This design was run with modified .lib files in place of the original ASAP7 PDK's. Gate delays, capacitances and power were changed (see the excerpt below), so these are not the results of the original ASAP7. The PDK's .lef, .gds and wire RC files are unchanged.

[config.mk]
export PLATFORM = asap7
export DESIGN_NAME = bar_game_ctrl
export DESIGN_NICKNAME = d
export VERILOG_FILES = /design/src/rtl/bar_game_ctrl.sv
export SDC_FILE = /design/constraint.sdc
export NUM_CORES = 1
export LEC_CHECK = 0
export BUFFER_PORTS_ARGS = -buffer_cell BUFx2_ASAP7_75t_R
export CORE_MARGIN = 1.2
export CORE_UTILIZATION = 53
export CORNER = TC
export DETAILED_ROUTE_END_ITERATION = 6
export PLACE_DENSITY = 0.89
export SYNTH_ARGS = -nofsm -noshare
export SYNTH_HDL_FRONTEND = slang
export SYNTH_SLANG_ARGS = --single-unit
export TC_NLDM_LIB_FILES = /design/modified/asap7sc7p5t_AO_RVT_TT_nldm_211120.lib /design/modified/asap7sc7p5t_INVBUF_RVT_TT_nldm_220122.lib /design/modified/asap7sc7p5t_OA_RVT_TT_nldm_211120.lib /design/modified/asap7sc7p5t_SIMPLE_RVT_TT_nldm_211120.lib /design/modified/asap7sc7p5t_SEQ_RVT_TT_nldm_220123.lib
export TNS_END_PERCENT = 5
[constraint.sdc]
# times in ps, capacitances in fF
create_clock -name dclk -period 434 [get_ports dclk]
set_clock_uncertainty 20 [all_clocks]
set_input_delay 86.8 -clock dclk [delete_from_list [all_inputs] [get_ports dclk]]
set_output_delay 86.8 -clock dclk [all_outputs]
set_load 10 [all_outputs]
[src/rtl/bar_game_ctrl.sv]
// ---------------------------------------------------------------------------
// bar_game_ctrl
// Game-state engine for the falling-bar game. It steps a bar down the screen
// once every `cyclesneeded` frame ticks and checks whether the player column
// lines up with the hole when the bar reaches the bottom. It also tracks
// lives, score and speed, and drives the position/status inputs of the vga
// renderer.
//
// Ports
//   dclk          in   system clock
//   clr           in   asynchronous active-high reset
//   tick          in   one-cycle pulse per video frame
//   btn_l/btn_r   in   debounced move buttons (levels)
//   btn_start     in   debounced start/restart button (level)
//   barpos        out  bar top row, 0..BAR_BOTTOM
//   holepos       out  hole column, 0..15
//   plrpos        out  player column, 0..15
//   lives         out  remaining lives
//   cyclesneeded  out  ticks per bar step, 1..7
//   score         out  bars passed, saturating at 255
//   gameover      out  high while in OVER
// ---------------------------------------------------------------------------
module bar_game_ctrl #(
   parameter int BAR_STEP    = 4,
   parameter int BAR_BOTTOM  = 440,
   parameter int INIT_CYCLES = 4
) (
   input  logic       dclk,
   input  logic       clr,
   input  logic       tick,
   input  logic       btn_l,
   input  logic       btn_r,
   input  logic       btn_start,
   output logic [8:0] barpos,
   output logic [3:0] holepos,
   output logic [3:0] plrpos,
   output logic [1:0] lives,
   output logic [2:0] cyclesneeded,
   output logic [7:0] score,
   output logic       gameover
);

   localparam logic [8:0] BOTTOM = 9'(BAR_BOTTOM);
   localparam logic [9:0] STEP   = 10'(BAR_STEP);
   localparam logic [2:0] CYC0   = 3'(INIT_CYCLES);

   typedef enum logic [1:0] {IDLE, PLAY, OVER} state_t;

   state_t     state, state_next;
   logic [8:0] barpos_next;
   logic [3:0] holepos_next, plrpos_next;
   logic [1:0] lives_next;
   logic [2:0] cyclesneeded_next;
   logic [7:0] score_next, score_inc;
   logic       gameover_next;
   logic [2:0] tickcnt, tickcnt_next;
   logic [7:0] lfsr, lfsr_next;
   logic       btn_l_q, btn_r_q, btn_start_q;
   logic       rise_l, rise_r, rise_start;
   logic [9:0] bar_sum;

   assign rise_l     = btn_l & ~btn_l_q;
   assign rise_r     = btn_r & ~btn_r_q;
   assign rise_start = btn_start & ~btn_start_q;
   // One bit wider so the clamp comparison cannot overflow.
   assign bar_sum    = {1'b0, barpos} + STEP;
   assign score_inc  = (score == 8'hFF) ? score : score + 8'd1;

   always_ff @(posedge dclk or posedge clr) begin
      if (clr) begin
         state        <= IDLE;
         barpos       <= '0;
         holepos      <= 4'd5;
         plrpos       <= 4'd7;
         lives        <= 2'd3;
         cyclesneeded <= CYC0;
         score        <= '0;
         gameover     <= 1'b0;
         tickcnt      <= '0;
         lfsr         <= 8'hA5;
         btn_l_q      <= 1'b0;
         btn_r_q      <= 1'b0;
         btn_start_q  <= 1'b0;
      end else begin
         state        <= state_next;
         barpos       <= barpos_next;
         holepos      <= holepos_next;
         plrpos       <= plrpos_next;
         lives        <= lives_next;
         cyclesneeded <= cyclesneeded_next;
         score        <= score_next;
         gameover     <= gameover_next;
         tickcnt      <= tickcnt_next;
         lfsr         <= lfsr_next;
         btn_l_q      <= btn_l;
         btn_r_q      <= btn_r;
         btn_start_q  <= btn_start;
      end
   end

   always_comb begin
      state_next        = state;
      barpos_next       = barpos;
      holepos_next      = holepos;
      plrpos_next       = plrpos;
      lives_next        = lives;
      cyclesneeded_next = cyclesneeded;
      score_next        = score;
      tickcnt_next      = tickcnt;
      // Free-running in every state so the hole sequence depends on player timing.
      lfsr_next         = {lfsr[6:0], lfsr[7] ^ lfsr[5] ^ lfsr[4] ^ lfsr[3]};

      case (state)
         IDLE: begin
            if (rise_start) begin
               holepos_next = lfsr[3:0];
               tickcnt_next = '0;
               state_next   = PLAY;
            end
         end

         PLAY: begin
            // Opposing edges in the same cycle cancel; the ends saturate.
            if (rise_l && !rise_r && plrpos != 4'd0)
               plrpos_next = plrpos - 4'd1;
            else if (rise_r && !rise_l && plrpos != 4'd15)
               plrpos_next = plrpos + 4'd1;

            if (tick) begin
               if (tickcnt != cyclesneeded - 3'd1) begin
                  tickcnt_next = tickcnt + 3'd1;
               end else begin
                  tickcnt_next = '0;
                  if (barpos < BOTTOM) begin
                     barpos_next = (bar_sum > {1'b0, BOTTOM}) ? BOTTOM : bar_sum[8:0];
                  end else if (plrpos == holepos) begin
                     // Crossing uses the pre-move player column.
                     score_next   = score_inc;
                     if (score_inc[1:0] == 2'd0 && cyclesneeded > 3'd1)
                        cyclesneeded_next = cyclesneeded - 3'd1;
                     barpos_next  = '0;
                     holepos_next = lfsr[3:0];
                  end else if (lives > 2'd1) begin
                     lives_next   = lives - 2'd1;
                     barpos_next  = '0;
                     holepos_next = lfsr[3:0];
                  end else begin
                     lives_next = '0;
                     state_next = OVER;
                  end
               end
            end
         end

         OVER: begin
            if (rise_start) begin
               barpos_next       = '0;
               holepos_next      = lfsr[3:0];
               plrpos_next       = 4'd7;
               lives_next        = 2'd3;
               cyclesneeded_next = CYC0;
               score_next        = '0;
               tickcnt_next      = '0;
               state_next        = PLAY;
            end
         end

         default: state_next = IDLE;
      endcase

      gameover_next = (state_next == OVER);
   end

endmodule
[asap7_excerpts/config.mk]
# Excerpt of asap7/config.mk
# A value set with ?= is a default, which the design's own settings replace.
export DONT_USE_CELLS          = *x1p*_ASAP7* *xp*_ASAP7*
export DONT_USE_CELLS          += SDF* ICG*
export IO_PLACER_H             ?= M4
export IO_PLACER_V             ?= M5
export PLACE_DENSITY ?= 0.60
export MIN_ROUTING_LAYER       ?= M2
export MIN_CLK_ROUTING_LAYER   ?= M4
export MAX_ROUTING_LAYER       ?= M7
[asap7_excerpts/tech.lef]
# Excerpt of asap7/lef/asap7_tech_1x_201209.lef
LAYER M1
  TYPE ROUTING ;
  DIRECTION VERTICAL ;
  PITCH 0.036 ;
  WIDTH 0.018 ;
END M1
LAYER M2
  TYPE ROUTING ;
  DIRECTION HORIZONTAL ;
  WIDTH 0.018 ;
  PITCH 0.045 0.036 ;
END M2
LAYER M3
  TYPE ROUTING ;
  DIRECTION VERTICAL ;
  PITCH 0.036 ;
  WIDTH 0.018 ;
END M3
LAYER M4
  TYPE ROUTING ;
  DIRECTION HORIZONTAL ;
  PITCH 0.048 ;
  WIDTH 0.024 ;
END M4
LAYER M5
  TYPE ROUTING ;
  DIRECTION VERTICAL ;
  PITCH 0.048 ;
  WIDTH 0.024 ;
END M5
LAYER M6
  TYPE ROUTING ;
  DIRECTION HORIZONTAL ;
  PITCH 0.064 ;
  WIDTH 0.032 ;
END M6
LAYER M7
  TYPE ROUTING ;
  DIRECTION VERTICAL ;
  PITCH 0.064 ;
  WIDTH 0.032 ;
  TYPE ROUTING ;
  DIRECTION VERTICAL ;
END M7
# Excerpt of asap7/lef/asap7sc7p5t_28_R_1x_220121a.lef
SITE asap7sc7p5t
  CLASS CORE ;
  SIZE 0.054 BY 0.270 ;
END asap7sc7p5t
[asap7_excerpts/setRC.tcl]
# Excerpt of asap7/setRC.tcl
# kohm/um and fF/um, for estimates until the routed wires are extracted.
set_layer_rc -layer M2 -resistance 4.62311E-02 -capacitance 1.84542E-01
set_layer_rc -layer M3 -resistance 3.63251E-02 -capacitance 1.53955E-01
set_layer_rc -layer M4 -resistance 2.03083E-02 -capacitance 1.89434E-01
set_layer_rc -layer M5 -resistance 1.93005E-02 -capacitance 1.71593E-01
set_layer_rc -layer M6 -resistance 1.18619E-02 -capacitance 1.76146E-01
set_layer_rc -layer M7 -resistance 1.25311E-02 -capacitance 1.47030E-01
set_wire_rc -signal -resistance 3.23151E-02 -capacitance 1.73323E-01
set_wire_rc -clock -resistance 5.13971E-02 -capacitance 1.44549E-01
[asap7_excerpts/modified/cells.lib]
/* modified .lib: these are not the original PDK's values */
/* An excerpt, not the whole library; the values are the modified ones that the flow read. Cells:
   for some kinds of gate, the type with the most instances after synthesis of run 1. Some cells of
   the worst setup path after layout of run 1 are included. Delay tables are given for some arcs of
   that path, cut to the rows and columns near its slews and loads. Of an arc's conditions, only
   those that set its delay on the path are kept. Further tables are examples, with their first few
   index points only. Units and nominal conditions, the same in each file, are given once.
   Everything else is left out. */
/* /design/modified/asap7sc7p5t_AO_RVT_TT_nldm_211120.lib (modified) */
library (asap7sc7p5t_AO_RVT_TT_nldm_211120) {
  delay_model : table_lookup;
  capacitive_load_unit (1,ff);
  leakage_power_unit : "1pW";
  time_unit : "1ps";
  voltage_unit : "1V";
  nom_voltage : 0.7;
  lu_table_template (delay_template_7x7_x1) {
    variable_1 : input_net_transition;
    variable_2 : total_output_net_capacitance;
  }
  cell (AO21x1_ASAP7_75t_R) {
    area : 0.08748;
    leakage_power () {
      value : 124.973;
    }
    pin (Y) {
      direction : output;
      function : "(A1 * A2) + (B)";
      timing () {
        related_pin : "A1";
        timing_sense : positive_unate;
        timing_type : combinational;
        cell_rise (delay_template_7x7_x1) {
          index_1 ("5, 10");
          index_2 ("0.72, 1.44");
          values ( \
            "20.1942, 24.1578", \
            "21.536, 25.4977" \
          );
        }
      }
    }
    pin (A1) {
      direction : input;
      capacitance : 0.711712;
    }
    pin (A2) {
      direction : input;
      capacitance : 0.729626;
    }
    pin (B) {
      direction : input;
      capacitance : 0.730543;
    }
  }
}
/* /design/modified/asap7sc7p5t_INVBUF_RVT_TT_nldm_220122.lib (modified) */
library (asap7sc7p5t_INVBUF_RVT_TT_nldm_211120) {
  lu_table_template (delay_template_7x7_x1) {
    variable_1 : input_net_transition;
    variable_2 : total_output_net_capacitance;
  }
  power_lut_template (power_template_7x7_x1) {
    variable_1 : input_transition_time;
    variable_2 : total_output_net_capacitance;
  }
  cell (BUFx2_ASAP7_75t_R) {
    area : 0.0729;
    leakage_power () {
      value : 135.062;
    }
    pin (Y) {
      direction : output;
      function : "A";
      timing () {
        related_pin : "A";
        timing_sense : positive_unate;
        timing_type : combinational;
        cell_rise (delay_template_7x7_x1) {
          index_1 ("5, 10");
          index_2 ("1.44, 2.88");
          values ( \
            "15.9394, 19.0601", \
            "17.6125, 20.6677" \
          );
        }
      }
    }
    pin (A) {
      direction : input;
      capacitance : 0.683877;
    }
  }
  cell (INVx1_ASAP7_75t_R) {
    area : 0.04374;
    leakage_power () {
      value : 42.9734;
    }
    pin (Y) {
      direction : output;
      function : "!A";
      timing () {
        related_pin : "A";
        timing_sense : negative_unate;
        timing_type : combinational;
        cell_rise (delay_template_7x7_x1) {
          index_1 ("5, 10");
          index_2 ("0.72, 1.44, 2.88");
          values ( \
            "7.80508, 11.1206, 17.6003", \
            "9.83028, 13.126, 19.5636" \
          );
        }
      }
      internal_power () {
        related_pin : "A";
        rise_power (power_template_7x7_x1) {
          index_1 ("5, 10");
          index_2 ("0.72, 1.44, 2.88");
          values ( \
            "0.106987, 0.109786, 0.111677", \
            "0.102289, 0.104929, 0.105738" \
          );
        }
      }
    }
    pin (A) {
      direction : input;
      capacitance : 0.694319;
    }
  }
}
/* /design/modified/asap7sc7p5t_OA_RVT_TT_nldm_211120.lib (modified) */
library (asap7sc7p5t_OA_RVT_TT_nldm_211120) {
  lu_table_template (delay_template_7x7_x1) {
    variable_1 : input_net_transition;
    variable_2 : total_output_net_capacitance;
  }
  power_lut_template (power_template_7x7_x1) {
    variable_1 : input_transition_time;
    variable_2 : total_output_net_capacitance;
  }
  cell (OA21x2_ASAP7_75t_R) {
    area : 0.10206;
    leakage_power () {
      value : 195.604;
    }
    pin (Y) {
      direction : output;
      function : "(A1 * B) + (A2 * B)";
      internal_power () {
        related_pin : "B";
        when : "(!A1 * A2)";
        rise_power (power_template_7x7_x1) {
          index_1 ("5, 10, 20");
          index_2 ("1.44, 2.88, 5.76");
          values ( \
            "0.145887, 0.152937, 0.16009", \
            "0.142777, 0.149614, 0.15695", \
            "0.139262, 0.142428, 0.150395" \
          );
        }
      }
    }
    pin (A1) {
      direction : input;
      capacitance : 0.532497;
    }
    pin (A2) {
      direction : input;
      capacitance : 0.561495;
    }
    pin (B) {
      direction : input;
      capacitance : 0.549748;
    }
  }
  cell (OAI22x1_ASAP7_75t_R) {
    area : 0.1458;
    pin (Y) {
      direction : output;
      function : "(!A1 * !A2) + (!B1 * !B2)";
      timing () {
        related_pin : "A2";
        timing_sense : negative_unate;
        timing_type : combinational;
        when : "(!A1 * B1 * !B2)";
        cell_rise (delay_template_7x7_x1) {
          index_1 ("20, 40, 80");
          index_2 ("0.72, 1.44");
          values ( \
            "21.7323, 26.398", \
            "27.8833, 34.2217", \
            "36.6784, 44.8603" \
          );
        }
      }
    }
    pin (A1) {
      direction : input;
      capacitance : 1.02746;
    }
    pin (A2) {
      direction : input;
      capacitance : 1.15987;
    }
    pin (B1) {
      direction : input;
      capacitance : 0.939598;
    }
    pin (B2) {
      direction : input;
      capacitance : 1.07692;
    }
  }
}
/* /design/modified/asap7sc7p5t_SIMPLE_RVT_TT_nldm_211120.lib (modified) */
library (asap7sc7p5t_SIMPLE_RVT_TT_nldm_211120) {
  lu_table_template (delay_template_7x7_x1) {
    variable_1 : input_net_transition;
    variable_2 : total_output_net_capacitance;
  }
  cell (AND3x1_ASAP7_75t_R) {
    area : 0.08748;
    leakage_power () {
      value : 170.284;
    }
    pin (Y) {
      direction : output;
      function : "(A * B * C)";
    }
    pin (A) {
      direction : input;
      capacitance : 0.60155;
    }
    pin (B) {
      direction : input;
      capacitance : 0.564075;
    }
    pin (C) {
      direction : input;
      capacitance : 0.563336;
    }
  }
  cell (AND4x1_ASAP7_75t_R) {
    area : 0.10206;
    pin (Y) {
      direction : output;
      function : "(A * B * C * D)";
      timing () {
        related_pin : "D";
        timing_sense : positive_unate;
        timing_type : combinational;
        cell_rise (delay_template_7x7_x1) {
          index_1 ("10, 20");
          index_2 ("1.44, 2.88, 5.76");
          values ( \
            "47.8265, 57.4603, 74.4143", \
            "49.9679, 59.5952, 76.5387" \
          );
        }
      }
    }
    pin (A) {
      direction : input;
      capacitance : 0.606512;
    }
    pin (B) {
      direction : input;
      capacitance : 0.563571;
    }
    pin (C) {
      direction : input;
      capacitance : 0.56029;
    }
    pin (D) {
      direction : input;
      capacitance : 0.579135;
    }
  }
  cell (NAND2x1_ASAP7_75t_R) {
    area : 0.08748;
    leakage_power () {
      value : 119.519;
    }
    pin (Y) {
      direction : output;
      function : "(!A) + (!B)";
    }
    pin (A) {
      direction : input;
      capacitance : 1.13871;
    }
    pin (B) {
      direction : input;
      capacitance : 1.13888;
    }
  }
  cell (NAND3x1_ASAP7_75t_R) {
    area : 0.16038;
    pin (Y) {
      direction : output;
      function : "(!A) + (!B) + (!C)";
      timing () {
        related_pin : "B";
        timing_sense : negative_unate;
        timing_type : combinational;
        cell_fall (delay_template_7x7_x1) {
          index_1 ("40, 80");
          index_2 ("0.72, 1.44, 2.88");
          values ( \
            "16.3048, 19.7312, 25.5069", \
            "19.7349, 24.3874, 32.008" \
          );
        }
      }
    }
    pin (A) {
      direction : input;
      capacitance : 1.48762;
    }
    pin (B) {
      direction : input;
      capacitance : 1.44938;
    }
    pin (C) {
      direction : input;
      capacitance : 1.3892;
    }
  }
  cell (NOR2x1_ASAP7_75t_R) {
    area : 0.08748;
    leakage_power () {
      value : 66.4709;
    }
    pin (Y) {
      direction : output;
      function : "(!A * !B)";
      timing () {
        related_pin : "A";
        timing_sense : negative_unate;
        timing_type : combinational;
        cell_rise (delay_template_7x7_x1) {
          index_1 ("5, 10, 20");
          index_2 ("0.72, 1.44, 2.88");
          values ( \
            "12.8197, 16.695, 24.3296", \
            "14.8966, 18.8025, 26.4767", \
            "18.1941, 22.5404, 30.2558" \
          );
        }
      }
    }
    pin (A) {
      direction : input;
      capacitance : 1.21165;
    }
    pin (B) {
      direction : input;
      capacitance : 1.23079;
    }
  }
  cell (OR3x1_ASAP7_75t_R) {
    area : 0.08748;
    leakage_power () {
      value : 138.301;
    }
    pin (Y) {
      direction : output;
      function : "(A) + (B) + (C)";
      timing () {
        related_pin : "A";
        timing_sense : positive_unate;
        timing_type : combinational;
        cell_rise (delay_template_7x7_x1) {
          index_1 ("5, 10, 20");
          index_2 ("0.72, 1.44");
          values ( \
            "10.7768, 13.2556", \
            "12.1341, 14.6083", \
            "14.4629, 16.943" \
          );
        }
      }
    }
    pin (A) {
      direction : input;
      capacitance : 0.656575;
    }
    pin (B) {
      direction : input;
      capacitance : 0.613899;
    }
    pin (C) {
      direction : input;
      capacitance : 0.614216;
    }
  }
  cell (TIEHIx1_ASAP7_75t_R) {
    area : 0.04374;
    leakage_power () {
      value : 1.39416;
    }
    pin (H) {
      direction : output;
      function : "1";
    }
  }
  cell (XNOR2x2_ASAP7_75t_R) {
    area : 0.16038;
    leakage_power () {
      value : 248.364;
    }
    pin (Y) {
      direction : output;
      function : "(A * B) + (!A * !B)";
      timing () {
        related_pin : "B";
        timing_sense : negative_unate;
        timing_type : combinational;
        when : "!A";
        cell_rise (delay_template_7x7_x1) {
          index_1 ("40, 80, 160");
          index_2 ("1.44, 2.88, 5.76");
          values ( \
            "35.7855, 38.9226, 44.6291", \
            "42.2808, 45.4249, 51.095", \
            "51.0653, 54.2206, 59.9501" \
          );
        }
      }
    }
    pin (A) {
      direction : input;
      capacitance : 1.19637;
    }
    pin (B) {
      direction : input;
      capacitance : 1.15663;
    }
  }
}
/* /design/modified/asap7sc7p5t_SEQ_RVT_TT_nldm_220123.lib (modified) */
library (asap7sc7p5t_SEQ_RVT_TT_nldm_220123) {
  lu_table_template (delay_template_7x7) {
    variable_1 : input_net_transition;
    variable_2 : total_output_net_capacitance;
  }
  power_lut_template (passive_power_template_7x1) {
    variable_1 : input_transition_time;
  }
  cell (DFFASRHQNx1_ASAP7_75t_R) {
    area : 0.37908;
    leakage_power () {
      value : 418.405;
    }
    pin (QN) {
      direction : output;
      function : "IQN";
      timing () {
        related_pin : "CLK";
        timing_sense : non_unate;
        timing_type : rising_edge;
        cell_fall (delay_template_7x7) {
          index_1 ("10, 20, 40");
          index_2 ("2.88, 5.76");
          values ( \
            "95.1447, 113.677", \
            "99.7826, 118.318", \
            "107.604, 126.145" \
          );
        }
      }
    }
    pin (CLK) {
      direction : input;
      capacitance : 0.398093;
      internal_power () {
        when : "(!D * !RESETN * !SETN * !QN)";
        rise_power (passive_power_template_7x1) {
          index_1 ("5, 10");
          values ( \
            "0.229632, 0.227133" \
          );
        }
      }
    }
    pin (D) {
      direction : input;
      capacitance : 0.483044;
    }
    pin (RESETN) {
      direction : input;
      capacitance : 0.636219;
    }
    pin (SETN) {
      direction : input;
      capacitance : 0.928327;
    }
    ff (IQN,IQNN) {
      clear : "!SETN";
      clocked_on : "CLK";
      next_state : "!D";
      preset : "!RESETN";
    }
  }
}
# results with the modified .lib
# After elaboration in Yosys (flattened, before gate mapping)
# Index checks and enable logic that the tools add are counted.
# classes
add_sub_neg,7
div_mod_pow,0
bitwise_logic,9
mul,0
n_reduce_logical,21
shift,0
eq_ne,19
n_lt_le_gt_ge,4
muxes,51
# op_table
operator,count
9-bit two-way mux,7
8-bit two-way mux,6
4-bit two-way mux,9
3-bit two-way mux,9
2-bit two-way mux,12
9-bit case mux with 2 select lines,1
6-bit AND reduction,3
2-bit inequality test (second input constant),8
4-bit case mux with 2 select lines,2
8-bit case mux with 2 select lines,1
7-bit AND reduction,2
3-bit case mux with 2 select lines,2
9-bit by 3-bit adder with 10-bit output (second input constant),1
10-bit by 9-bit > comparator with 1-bit output (second input constant),1
9-bit less-than comparator (second input constant),1
8-bit by 1-bit adder with 8-bit output (second input constant),1
8-bit == test (second input constant),1
4-bit inequality test (second input constant),2
2-bit case mux with 2 select lines,2
3-bit inequality test (second input constant),2
3-bit AND reduction,2
1-bit logical AND,5
5-bit AND reduction,1
4-bit by 1-bit adder with 4-bit output (second input constant),1
other kinds (19),29
# totals
output_inout_bits,31
latch_bits,0
reg_bits,47
memories,0
in_bits,6
romBits,0
elab_cells,125
mem_bits_rw,0

# Longest topological paths before layout
# Gate-level depths: netlist of run 1.
# logic_depth
ltp_word,10
mapped_depth,7
depth_no_buf,6

# Worst setup path after synthesis of run 1
# No wires, ideal clock.
# synth_timing
kind,flip-flop to flip-flop
from,register cyclesneeded[1]
to,register barpos[8]
synth_period_minus_slack_ps,462.1
slack_ps,-28.1
stages_incl_launch_ff,7
setup_time_ps,33.2
arrival_ps,408.8
t_required_ps,380.8
n_path_buf,0
path_cell_list,DFFASRHQNx1 INVx5 AND4x1 OA31x2 AO21x2 AND5x1 OA22x2
# synth_via
elab_chain_len,4
# synth_rtl
element,line_no,rtl
from (decl),38,"output logic [2:0] cyclesneeded,"
from (signal assigned),90,cyclesneeded <= cyclesneeded_next;
3-bit by 1-bit subtractor with 3-bit output,130,if (tickcnt != cyclesneeded - 3'd1) begin
3-bit inequality test,130,
2-bit inequality test (no source line),n/a,
5-bit AND reduction (no source line),n/a,
to (signal assigned),86,barpos <= barpos_next;
to (decl),34,"output logic [8:0] barpos,"
# No other way between the ends.
# A chain may end at the register's enable or synchronous reset.

# Worst setup path after layout of run 1
# layout_timing
from,register plrpos[0]
to,register cyclesneeded[1]
# layout_via
elab_chain_len,3
# layout_rtl
element,line_no,rtl
from (decl),36,"output logic [3:0] plrpos,"
from (signal assigned),88,plrpos <= plrpos_next;
4-bit == test,136,end else if (plrpos == holepos) begin
2-bit inequality test (no source line),n/a,
7-bit AND reduction (no source line),n/a,
# No other way between the ends.

# Cells and area after synthesis of run 1, for the excerpt's cell types
# synth_cells_by_type
cell,count,total_area_um2
INVx1,46,2.012
DFFASRHQNx1,44,16.680
AO21x1,16,1.400
OA21x2,14,1.429
NAND2x1,14,1.225
AND3x1,13,1.137
NOR2x1,11,0.962
OR3x1,10,0.875
AND4x1,9,0.919
XNOR2x2,8,1.283
BUFx2,4,0.292
OAI22x1,2,0.292
NAND3x1,1,0.160
TIEHIx1,1,0.044
other types (29),92,11.168
all cells,285,39.876

# Slew, load and delay along the final worst setup path of run 1
# Extracted parasitics: loads include the wires, and delays are computed at the effective capacitance, not at the whole load.
# layout_path_start
kind,flip-flop to flip-flop
launch_clk_at_ps,53.6
# layout_arcs
cell,arc,edges,input_wire_delay_ps,in_slew_ps,fanout,output_load_fF,cell_delay_ps,out_arrival_ps
DFFASRHQNx1,CLK to QN,rise to fall,0.0,39.0,3,3.74,112.4,166.0
XNOR2x2,B to Y,fall to rise,0.6,62.3,1,0.72,37.8,204.4
AND4x1,D to Y,rise to rise,0.1,10.3,3,2.53,55.0,259.5
AND4x1,C to Y,rise to rise,0.3,42.3,2,1.38,54.4,314.1
AND4x2,D to Y,rise to rise,0.1,28.7,6,5.70,71.0,385.3
NAND3x1,B to Y,rise to fall,0.6,50.3,2,2.19,24.2,410.1
OAI22x1,A2 to Y,fall to rise,0.1,32.9,1,0.73,25.8,436.0
# layout_capture
arrival_ps,436.1
t_required_ps,440.2
slack_ps,4.1

# results with the modified .lib
==> results_dict.tcl, run 1 <==
set metrics [dict create \
    core_region_area_um2 71.86 \
    yosysTopAreaCell "DFFASRHQNx1" \
    critPathCaptureType "register" \
    drt_iter0_markers 99 \
    hold_path.class "in2reg" \
    initial_core_util_pct 55.49 \
    clock_path_buffers 2 \
    p_clk_share_pct 8.5 \
    hold_viol 0 \
    tns_ps 0 \
    finalCriticalPeriod_ps 429.9 \
    first_global_vias 2814 \
    clkSinkCount 44 \
    crit_type "reg2reg" \
    rows 31 \
    avgSynthCellArea_um2 0.1399 \
    rsz0062_at_grt "yes" \
    start_kind "register" \
    crit_start "plrpos[0]$_DFFE_PP1P_" \
    drive_above_1_share_pct 35.35 \
    fp.dieW_um 11.07 \
    timing.fmax_mhz 2326 \
    setup_viol 0 \
    fin_crit_sh_pct 99.05 \
    synth_cell_types 43 \
    cts-root-buf "BUFx2" \
    vias 3134 \
    htreeDepth 2 \
    r2r_cells 6 \
    synth_top_area_share_pct 41.83 \
    synthTopCellsByArea "DFFASRHQNx1 42%, INVx1 5.0%, OA21x2 3.6%" \
    switching_share_pct 54.17 \
    combPwrFrac_pct 68.1 \
    syn_to_final_growth_pct 22.85 \
    slew_viol_final 0 \
    drv_cap 0 \
    vdd_drop_max_mv 2.999 \
    io_pins 37 \
    path_clk_slew_ps 39 \
    cellLeakagePower_nw 42.38 \
    timing.rr.start "plrpos[0]$_DFFE_PP1P_" \
    dpl-instance-area_um2 47.85 \
    syn_area_um2 39.88 \
    overflow 0 \
    p_per_area_nw_per_um2 13370 \
    io_buffers 34 \
    via_per_inst 6.843 \
    outcome "complete, no violations" \
    crit_fanout 6 \
    grt_max_degree 33 \
    worst_ep_arrival_time_ps 436 \
    ys_dominant_reg_cell "DFFASRHQNx1" \
    wirelength_um 781 \
    ys_warn_count 1 \
    wl_per_cell_um 1.705 \
    tritoncts "done" \
    power_frac_seq_pct 23.5 \
    grt_pass1_wl_mm 1.273 \
    fp.dieArea_um2 122.6 \
    layout.nets 401 \
    grt_usage_pct 7.840 \
    synth-async-reset-ratio_pct 100.0 \
    required_ps 440 \
    post_cts_resized 0 \
    ys_seq_area_share_pct 41.83 \
    final_area_um2 48.99 \
    synth_seq_cells 44 \
    power.internal_mw 0.3001 \
    cts_made_buffers 5 \
    insertion_delay_ps 54 \
    drtAntennaViolNets 0 \
    dp_hpwl_um 611.1 \
    n_antenna_cell 0 \
    dieHeight_um 11.07 \
    holdPathStages 1 \
    max_slew.worst_pin.slew_ps 162.4 \
    gp_congestion 0.5551 \
    first_pass_iters 3 \
    switchingPower_mw 0.3549 \
    slew_headroom_pct 49.26 \
    drt_drc_violations_left 0 \
    netlist_instances 285 \
    min-delay-start "btn_r" \
]
## path summary, 6_finish.rpt
kind | slack (ps) | to
setup / recovery | 4 | cyclesneeded[1]$_DFFE_PP0P_
hold / removal | 5 | btn_r_q$_DFF_PP0_
setup reg to reg | 4 | cyclesneeded[1]$_DFFE_PP0P_
hold reg to reg | 38 | lfsr[7]$_DFF_PP1_
max in group asynchronous | 266 | barpos[4]$_DFFE_PP0P_
min in group asynchronous | 22 | barpos[6]$_DFFE_PP0P_
## synthesized netlist by cell type (2+ instances only)
library cell,number
INVx1,46
DFFASRHQNx1,44
AO21x1,16
NAND2x1,14
OA21x2,14
AND3x1,13
NOR2x1,11
OR3x1,10
AND4x1,9
OR2x2,9
AO221x1,8
AOI21x1,8
XNOR2x2,8
AND2x2,7
XOR2x2,7
OAI21x1,6
OR4x1,6
AND4x2,4
AND5x1,4
AO32x1,4
BUFx2,4
OA211x2,4
INVx2,3
OR5x1,3
AO31x2,2
BUFx3,2
OA31x2,2
OAI22x1,2
## logic make-up after synthesis
logic type | share of synthesized area, %
AOI/OAI and AO/OA | 21.28
xor gates and xnor gates | 6.472
buffers and inverters | 7.276
DFF | 41.83
other | 0.2194
and+or+nand+nor | 22.93
## cell type report
cell class | count | area (µm²)
multi-input combinational | 183 | 20.30
clock inverter | 2 | 0.1604
tie | 46 | 2.012
sequential | 44 | 16.68
fill | 381 | 22.88
timing repair buffer | 65 | 5.161
inverter | 50 | 2.304
tap | 62 | 1.808
clock buffer | 6 | 0.5686
## state kept, by name, indices dropped and copies added, names as in the netlist, 2 cells and up
| signal | flops |
|---|---|
| lfsr | 8 |
| score | 8 |
| barpos | 7 |
| holepos | 4 |
| plrpos | 4 |
| cyclesneeded | 3 |
| tickcnt | 3 |
| lives | 2 |
## critical path: stages (launching register included)
cell and delay, ps:
DFFASRHQNx1 112, XNOR2x2 38, AND4x1 55, AND4x1 54, AND4x2 71, NAND3x1 24
OAI22x1 26
## what timing repair did
action                     in CTS  in global routing
hold endpoints to repair        1                  1
hold buffers                    1                  1
setup buffers                   0                  2
setup endpoints to repair       0                 11
## layer usage
metal,GRT usage [%],vias to the layer above,wire length [µm]
M7,0,-,0
M6,0,0,0
M5,2.200,0,21
M4,2.386,34,91
M3,15.78,231,396
M2,17.87,1703,270
M1,-,1166,-
## per-stage QoR
step                      total power, mW  instances  util (%)  setup WS, ps  hold WS, ps
after global routing               0.6778        458     68.17        -4.764        1.435
after detailed placement           0.5953        445     66.59         9.233        46.13
after floorplan                    0.5182        329         -        -25.48        44.29
final                              0.6550        458     68.17         4.110        5.416
after CTS                          0.6490        454     67.70         2.713       0.9294
after global placement             0.5890        445     66.59         17.27        46.16
## power by group through the flow
stage	clock network, mW	registers (mW)	logic (mW)
3_5_place_dp	0	0.158	0.437
3_3_place_gp	0	0.157	0.432
2_1_floorplan	0	0.167	0.351
6_report	0.0554	0.154	0.446
5_1_grt	0.0595	0.156	0.462
4_1_cts	0.0556	0.155	0.438
## cells in the final DEF, fill, tap and decap left out, types with 7 or more instances in the layout
master        n
AND2x2        7
AND3x1       13
AND4x1        9
AO21x1       17
AO221x1       8
AOI21x1       8
BUFx2        41
BUFx3        29
DFFASRHQNx1  44
INVx1        45
NAND2x1      14
NOR2x1       11
OA21x2       14
OR2x2         9
OR3x1        10
TIEHIx1      44
XNOR2x2       8
XOR2x2        7
Power figures use the tool's default switching activity.
==> run 2: changes to the inputs <==
CORE_UTILIZATION = 59   (was 53)
PLACE_DENSITY = 0.84   (was 0.89)
clock period = 440 ps   (was 434 ps; I/O delays follow)
# results with the modified .lib
==> results_dict.tcl, run 2 (synthesized netlist as in run 1, its figures left out) <==
set metrics [dict create \
    drt_iter0_markers 120 \
    vias 3037 \
    reg_top3 "lfsr x8, score x8, barpos x7" \
    layout_commonest_cell "INVx1" \
    switching_share_pct 54.36 \
    gp_congestion 0.5650 \
    path_clk_slew_ps 36 \
    fp.dieArea_um2 112.8 \
    drive_above_1_share_pct 35.79 \
    htreeDepth 2 \
    final_util_pct 76.39 \
    slew_headroom_pct 53.58 \
    hold_path.class "in2reg" \
    nFillCells 320 \
    fp.dieW_um 10.62 \
    r2r_slack_ps 3 \
    clkSinkCount 44 \
    cts-root-buf "BUFx2" \
    crit_buf_inv 1 \
    switchingPower_mw 0.3486 \
    m4_usage_pct 2.382 \
    power_frac_seq_pct 23.0 \
    n_antenna_cell 0 \
    p_per_area_nw_per_um2 13150 \
    rr_endpoint "barpos[8]$_DFFE_PP0P_" \
    combPwrFrac_pct 69.6 \
    timing.fmax_mhz 2286 \
    timing.rr.start "cyclesneeded[1]$_DFFE_PP0P_" \
    dp_cells 441 \
    critPathTopFamily "compound AO/OA/AOI/OAI gates" \
    initial_core_util_pct 62.46 \
    grt_use_m3_pct 17.27 \
    overflow 0 \
    slew_viol_final 0 \
    ctsHoldBuffers 0 \
    max_slew.worst_pin.slew_ps 148.5 \
    core_region_area_um2 63.85 \
    vdd_drop_max_mv 3.335 \
    p_clk_share_pct 7.4 \
    io_pins 37 \
    m4_length_um 76 \
    hold_viol 0 \
    power.internal_mw 0.2927 \
    drtAntennaViolNets 0 \
    r2r_cells 7 \
    fin_cells 452 \
    final_cell_mix "45 x INVx1, 44 x DFFASRHQNx1, 44 x TIEHIx1" \
    wl_m3_um 394 \
    io_buffers 34 \
    m2Wirelength_um 273 \
    syn_to_final_growth_pct 22.30 \
    first_global_vias 2792 \
    worst_ep_arrival_time_ps 446 \
    via_per_inst 6.719 \
    cp_slowest_cell "DFFASRHQNx1" \
    crit_fanout 7 \
    wl_per_cell_um 1.699 \
    setup_viol 0 \
    rows 29 \
    dieHeight_um 10.62 \
    crit_chain "BUFx3 -> XOR2x2 -> NOR3x1 -> OA31x2 -> AO21x1 -> NAND2x2 -> OA22x2" \
    tritoncts "done" \
    grt_usage_pct 8.377 \
    insertion_delay_ps 52 \
    crit_start "cyclesneeded[1]$_DFFE_PP0P_" \
    endpoint "barpos[8]$_DFFE_PP0P_" \
    outcome "complete, no violations" \
    wirelength_um 768 \
    critPathCaptureType "register" \
    slowest_delay_ps 95 \
    cellLeakagePower_nw 42.27 \
    fin_crit_sh_pct 99.43 \
    rsz0062_at_grt "yes" \
    required_ps 448 \
    drv_cap 0 \
    first_pass_iters 4 \
    clock_path_buffers 2 \
    layout.nets 399 \
    busiest_layer "M2" \
    cts_made_buffers 5 \
    finalCriticalPeriod_ps 437.5 \
    grt_max_degree 30 \
    grt_pass1_wl_mm 1.238 \
    cp.depth 7 \
    dp_hpwl_um 591.1 \
    start_kind "register" \
    drt_drc_violations_left 0 \
    grtUsagem2_pct 19.10 \
    crit_type "reg2reg" \
]
## run 2: layer usage
metal / vias to the layer above / part of all wire (%)
M1: 1162 / -
M2: 1632 / 36
M3: 213 / 51
M4: 30 / 9.9
M5: 0 / 3.0
M6: 0 / 0
M7: - / 0
## run 2: per-stage QoR
step           power [mW]  setup TNS (ps)  area, µm²  hold slack [ps]  setup WS, ps
6_report           0.6413               0      48.77            5.742         2.528
5_1_grt            0.6625          -2.561      48.77            1.471        -2.561
3_5_place_dp       0.5859               0      47.73            48.99         2.526
2_1_floorplan      0.5111          -32.13      41.80            44.29        -19.48
4_1_cts            0.6340               0      48.48            5.739         2.422
3_3_place_gp       0.5803               0      47.73            46.42         6.508
## run 2: power groups by stage
stage	combinational, mW	clock [mW]	sequential, mW
4_1_cts	0.439	0.0473	0.147
3_5_place_dp	0.435	0	0.150
6_report	0.446	0.0474	0.148
5_1_grt	0.462	0.0509	0.149
3_3_place_gp	0.431	0	0.150
2_1_floorplan	0.346	0	0.165
## run 2: final cells by class
class	instances	area, µm²	area share (%)
Clock buffer	8	0.5978	1.226
Inverter	50	2.304	4.723
Multi-Input combinational cell	183	20.47	41.97
Sequential cell	44	16.68	34.20
Tap cell	58	1.691	3.468
Tie cell	46	2.012	4.126
Timing Repair Buffer	63	5.016	10.28
## run 2: what timing repair did
action                                 4_1_cts  5_1_grt
pin swaps                                    0        1
endpoints found under the hold margin        0        0
resized for setup                            1        2
setup endpoints to repair                    1        7
setup buffers                                1        1
gates cloned                                 0        1
## run 2: how the worst min path moves through the flow
| stage | start | endpoint | slack (ps) | cells past startpoint |
|---|---|---|---|---|
| floorplan | lfsr[6]$_DFF_PP0_ | lfsr[7]$_DFF_PP1_ | 44 | 1 |
| global placement | lfsr[6]$_DFF_PP0_ | lfsr[7]$_DFF_PP1_ | 46 | 1 |
| detailed placement | lfsr[6]$_DFF_PP0_ | lfsr[7]$_DFF_PP1_ | 49 | 1 |
| CTS | btn_start | btn_start_q$_DFF_PP0_ | 6 | 1 |
| global route | btn_start | btn_start_q$_DFF_PP0_ | 1 | 1 |
| finish | btn_start | btn_start_q$_DFF_PP0_ | 6 | 1 |
## run 2: worst reg2reg max path: stages (launching register included)
cell and delay [ps]:
DFFASRHQNx1 95, BUFx3 34, XOR2x2 39, NOR3x1 22
OA31x2 56, AO21x1 57, NAND2x2 42, OA22x2 48
==> run 3: changes to the inputs <==
GPL_TIMING_DRIVEN = 0   (was unset)
clock period = 470 ps   (was 440 ps; I/O delays follow)
# results with the modified .lib
==> results_dict.tcl, run 3 (synthesized netlist as in run 1, its figures left out) <==
set metrics [dict create \
    first_pass_iters 4 \
    insertion_delay_ps 53 \
    timing.fmax_mhz 2188 \
    layout.nets 384 \
    io_buffers 34 \
    first_global_vias 2731 \
    dp_cells 422 \
    reg_top3 "lfsr x8, score x8, barpos x7" \
    drt_drc_violations_left 0 \
    grt_usage_pct 8.114 \
    nFillCells 344 \
    power.internal_mw 0.2640 \
    outcome "complete, no violations" \
    fin_crit_sh_pct 97.25 \
    post_cts_resized 0 \
    p_clk_share_pct 8.8 \
    wl_m3_um 367 \
    htreeDepth 2 \
    r2r_cells 6 \
    crit_chain "OA31x2 -> NOR2x2 -> AND4x1 -> NOR2x1 -> NAND2x1 -> OA22x2" \
    hold_path.class "in2reg" \
    via_per_inst 6.835 \
    setup_viol 0 \
    switching_share_pct 54.58 \
    finalCriticalPeriod_ps 457.1 \
    slew_headroom_pct 67.86 \
    grt_pass1_wl_mm 1.211 \
    drive_above_1_share_pct 32.72 \
    crit_buf_inv 0 \
    drv_cap 0 \
    required_ps 480 \
    combPwrFrac_pct 65.1 \
    cellLeakagePower_nw 40.74 \
    n_antenna_cell 0 \
    ctsHoldBuffers 0 \
    gp_congestion 0.5535 \
    wirelength_um 729 \
    path_clk_slew_ps 38 \
    fp.dieArea_um2 112.8 \
    final_util_pct 74.63 \
    cts-root-buf "BUFx2" \
    max_slew.worst_pin.slew_ps 102.8 \
    m2Wirelength_um 268 \
    overflow 0 \
    p_per_area_nw_per_um2 12200 \
    initial_core_util_pct 62.46 \
    holdPathStages 1 \
    vdd_drop_max_mv 2.943 \
    cts_made_buffers 5 \
    worst_ep_arrival_time_ps 467 \
    cp.depth 6 \
    tritoncts "done" \
    rsz0062_at_grt "no" \
    cp_slowest_cell "DFFASRHQNx1" \
    fp.dieW_um 10.62 \
    dieHeight_um 10.62 \
    switchingPower_mw 0.3173 \
    tns_ps 0 \
    drtAntennaViolNets 0 \
    final_cell_mix "45 x INVx1, 44 x DFFASRHQNx1, 44 x TIEHIx1" \
    crit_type "reg2reg" \
    fin_cells 437 \
    hold_viol 0 \
    start_kind "register" \
    io_pins 37 \
    layout_commonest_cell "INVx1" \
    drt_iter0_markers 103 \
    power_frac_seq_pct 26.1 \
    dp_hpwl_um 566.8 \
    vias 2987 \
    core_region_area_um2 63.85 \
    wl_per_cell_um 1.668 \
    slowest_delay_ps 119 \
    grt_max_degree 28 \
    slew_viol_final 0 \
    rows 29 \
    critPathCaptureType "register" \
    clock_path_buffers 2 \
    syn_to_final_growth_pct 19.49 \
    clkSinkCount 44 \
    critPathTopFamily "simple AND/OR/NAND/NOR gates" \
    crit_fanout 7 \
    m4_length_um 73 \
]
-- run 3: cell types whose count changed in the layout (fill, tap and decap cells not counted) --
cell and change:
BUFx3 -22, NAND2x1 +3, NAND2x2 -3, BUFx2 +2
BUFx6f +2, AO21x1 -1, BUFx10 +1, BUFx12f +1
INVx3 +1, INVx4 +1
-- run 3: area by class of cell --
type                    count  area, µm²  area share (%)
clock inverters             2     0.1604          0.3366
well taps                  58      1.691           3.550
tie cells                  46      2.012           4.223
multi-input cells         182      20.21           42.41
clock buffers               6     0.5686           1.193
inverters                  50      2.304           4.835
plain buffers               7     0.6124           1.285
repair buffers             42      3.412           7.160
flip-flops and latches     44      16.68           35.01
-- run 3: worst reg2reg max path, stage by stage (launching register included) --
cell	delay, ps
DFFASRHQNx1	119
OA31x2	63
NOR2x2	31
AND4x1	60
NOR2x1	32
NAND2x1	54
OA22x2	56
-- run 3: timing repair --
item	CTS	global route
setup endpoints to repair	6	2
cloned	0	0
hold endpoints to repair	0	0
setup buffers	5	2
-- run 3: worst paths after layout --
check,from,slack [ps],to
worst max-delay path,barpos[4]$_DFFE_PP0P_,13,barpos[8]$_DFFE_PP0P_
worst min-delay path,btn_l,8,btn_l_q$_DFF_PP0_
worst max register to register,barpos[4]$_DFFE_PP0P_,13,barpos[8]$_DFFE_PP0P_
worst min register to register,lfsr[6]$_DFF_PP0_,44,lfsr[7]$_DFF_PP1_
max in group asynchronous,clr,319,plrpos[0]$_DFFE_PP1P_
min in group asynchronous,clr,17,barpos[3]$_DFFE_PP0P_
-- run 3: layer usage --
| metal | global-route usage, % | vias up | share of wire, % |
|---|---|---|---|
| M5 | 1.945 | 0 | 2.7 |
| M1 | - | 1130 | - |
| M4 | 2.598 | 26 | 10 |
| M3 | 16.69 | 203 | 50 |
| M7 | 0 | - | 0 |
| M2 | 18.17 | 1628 | 37 |
| M6 | 0 | 0 | 0 |
-- run 3: stage by stage --
stage                     instance area [µm²]  setup slack (ps)  hold slack (ps)  power, mW
final                                   47.65             12.94            7.877     0.5813
after global routing                    47.65             3.896            5.118     0.6021
after CTS                               47.47             8.121            7.501     0.5808
after detailed placement                46.25            -8.642            46.54     0.5274
after global placement                  45.97            -6.278            45.78     0.5219
after floorplan                         41.80             7.914            44.29     0.4785
-- run 3: power groups by stage --
| stage | clock (mW) | combinational (mW) | sequential [mW] |
|---|---|---|---|
| floorplan | 0 | 0.324 | 0.154 |
| global placement | 0 | 0.363 | 0.159 |
| detailed placement | 0 | 0.367 | 0.160 |
| CTS | 0.0512 | 0.377 | 0.152 |
| global route | 0.0543 | 0.393 | 0.155 |
| finish | 0.0509 | 0.379 | 0.152 |
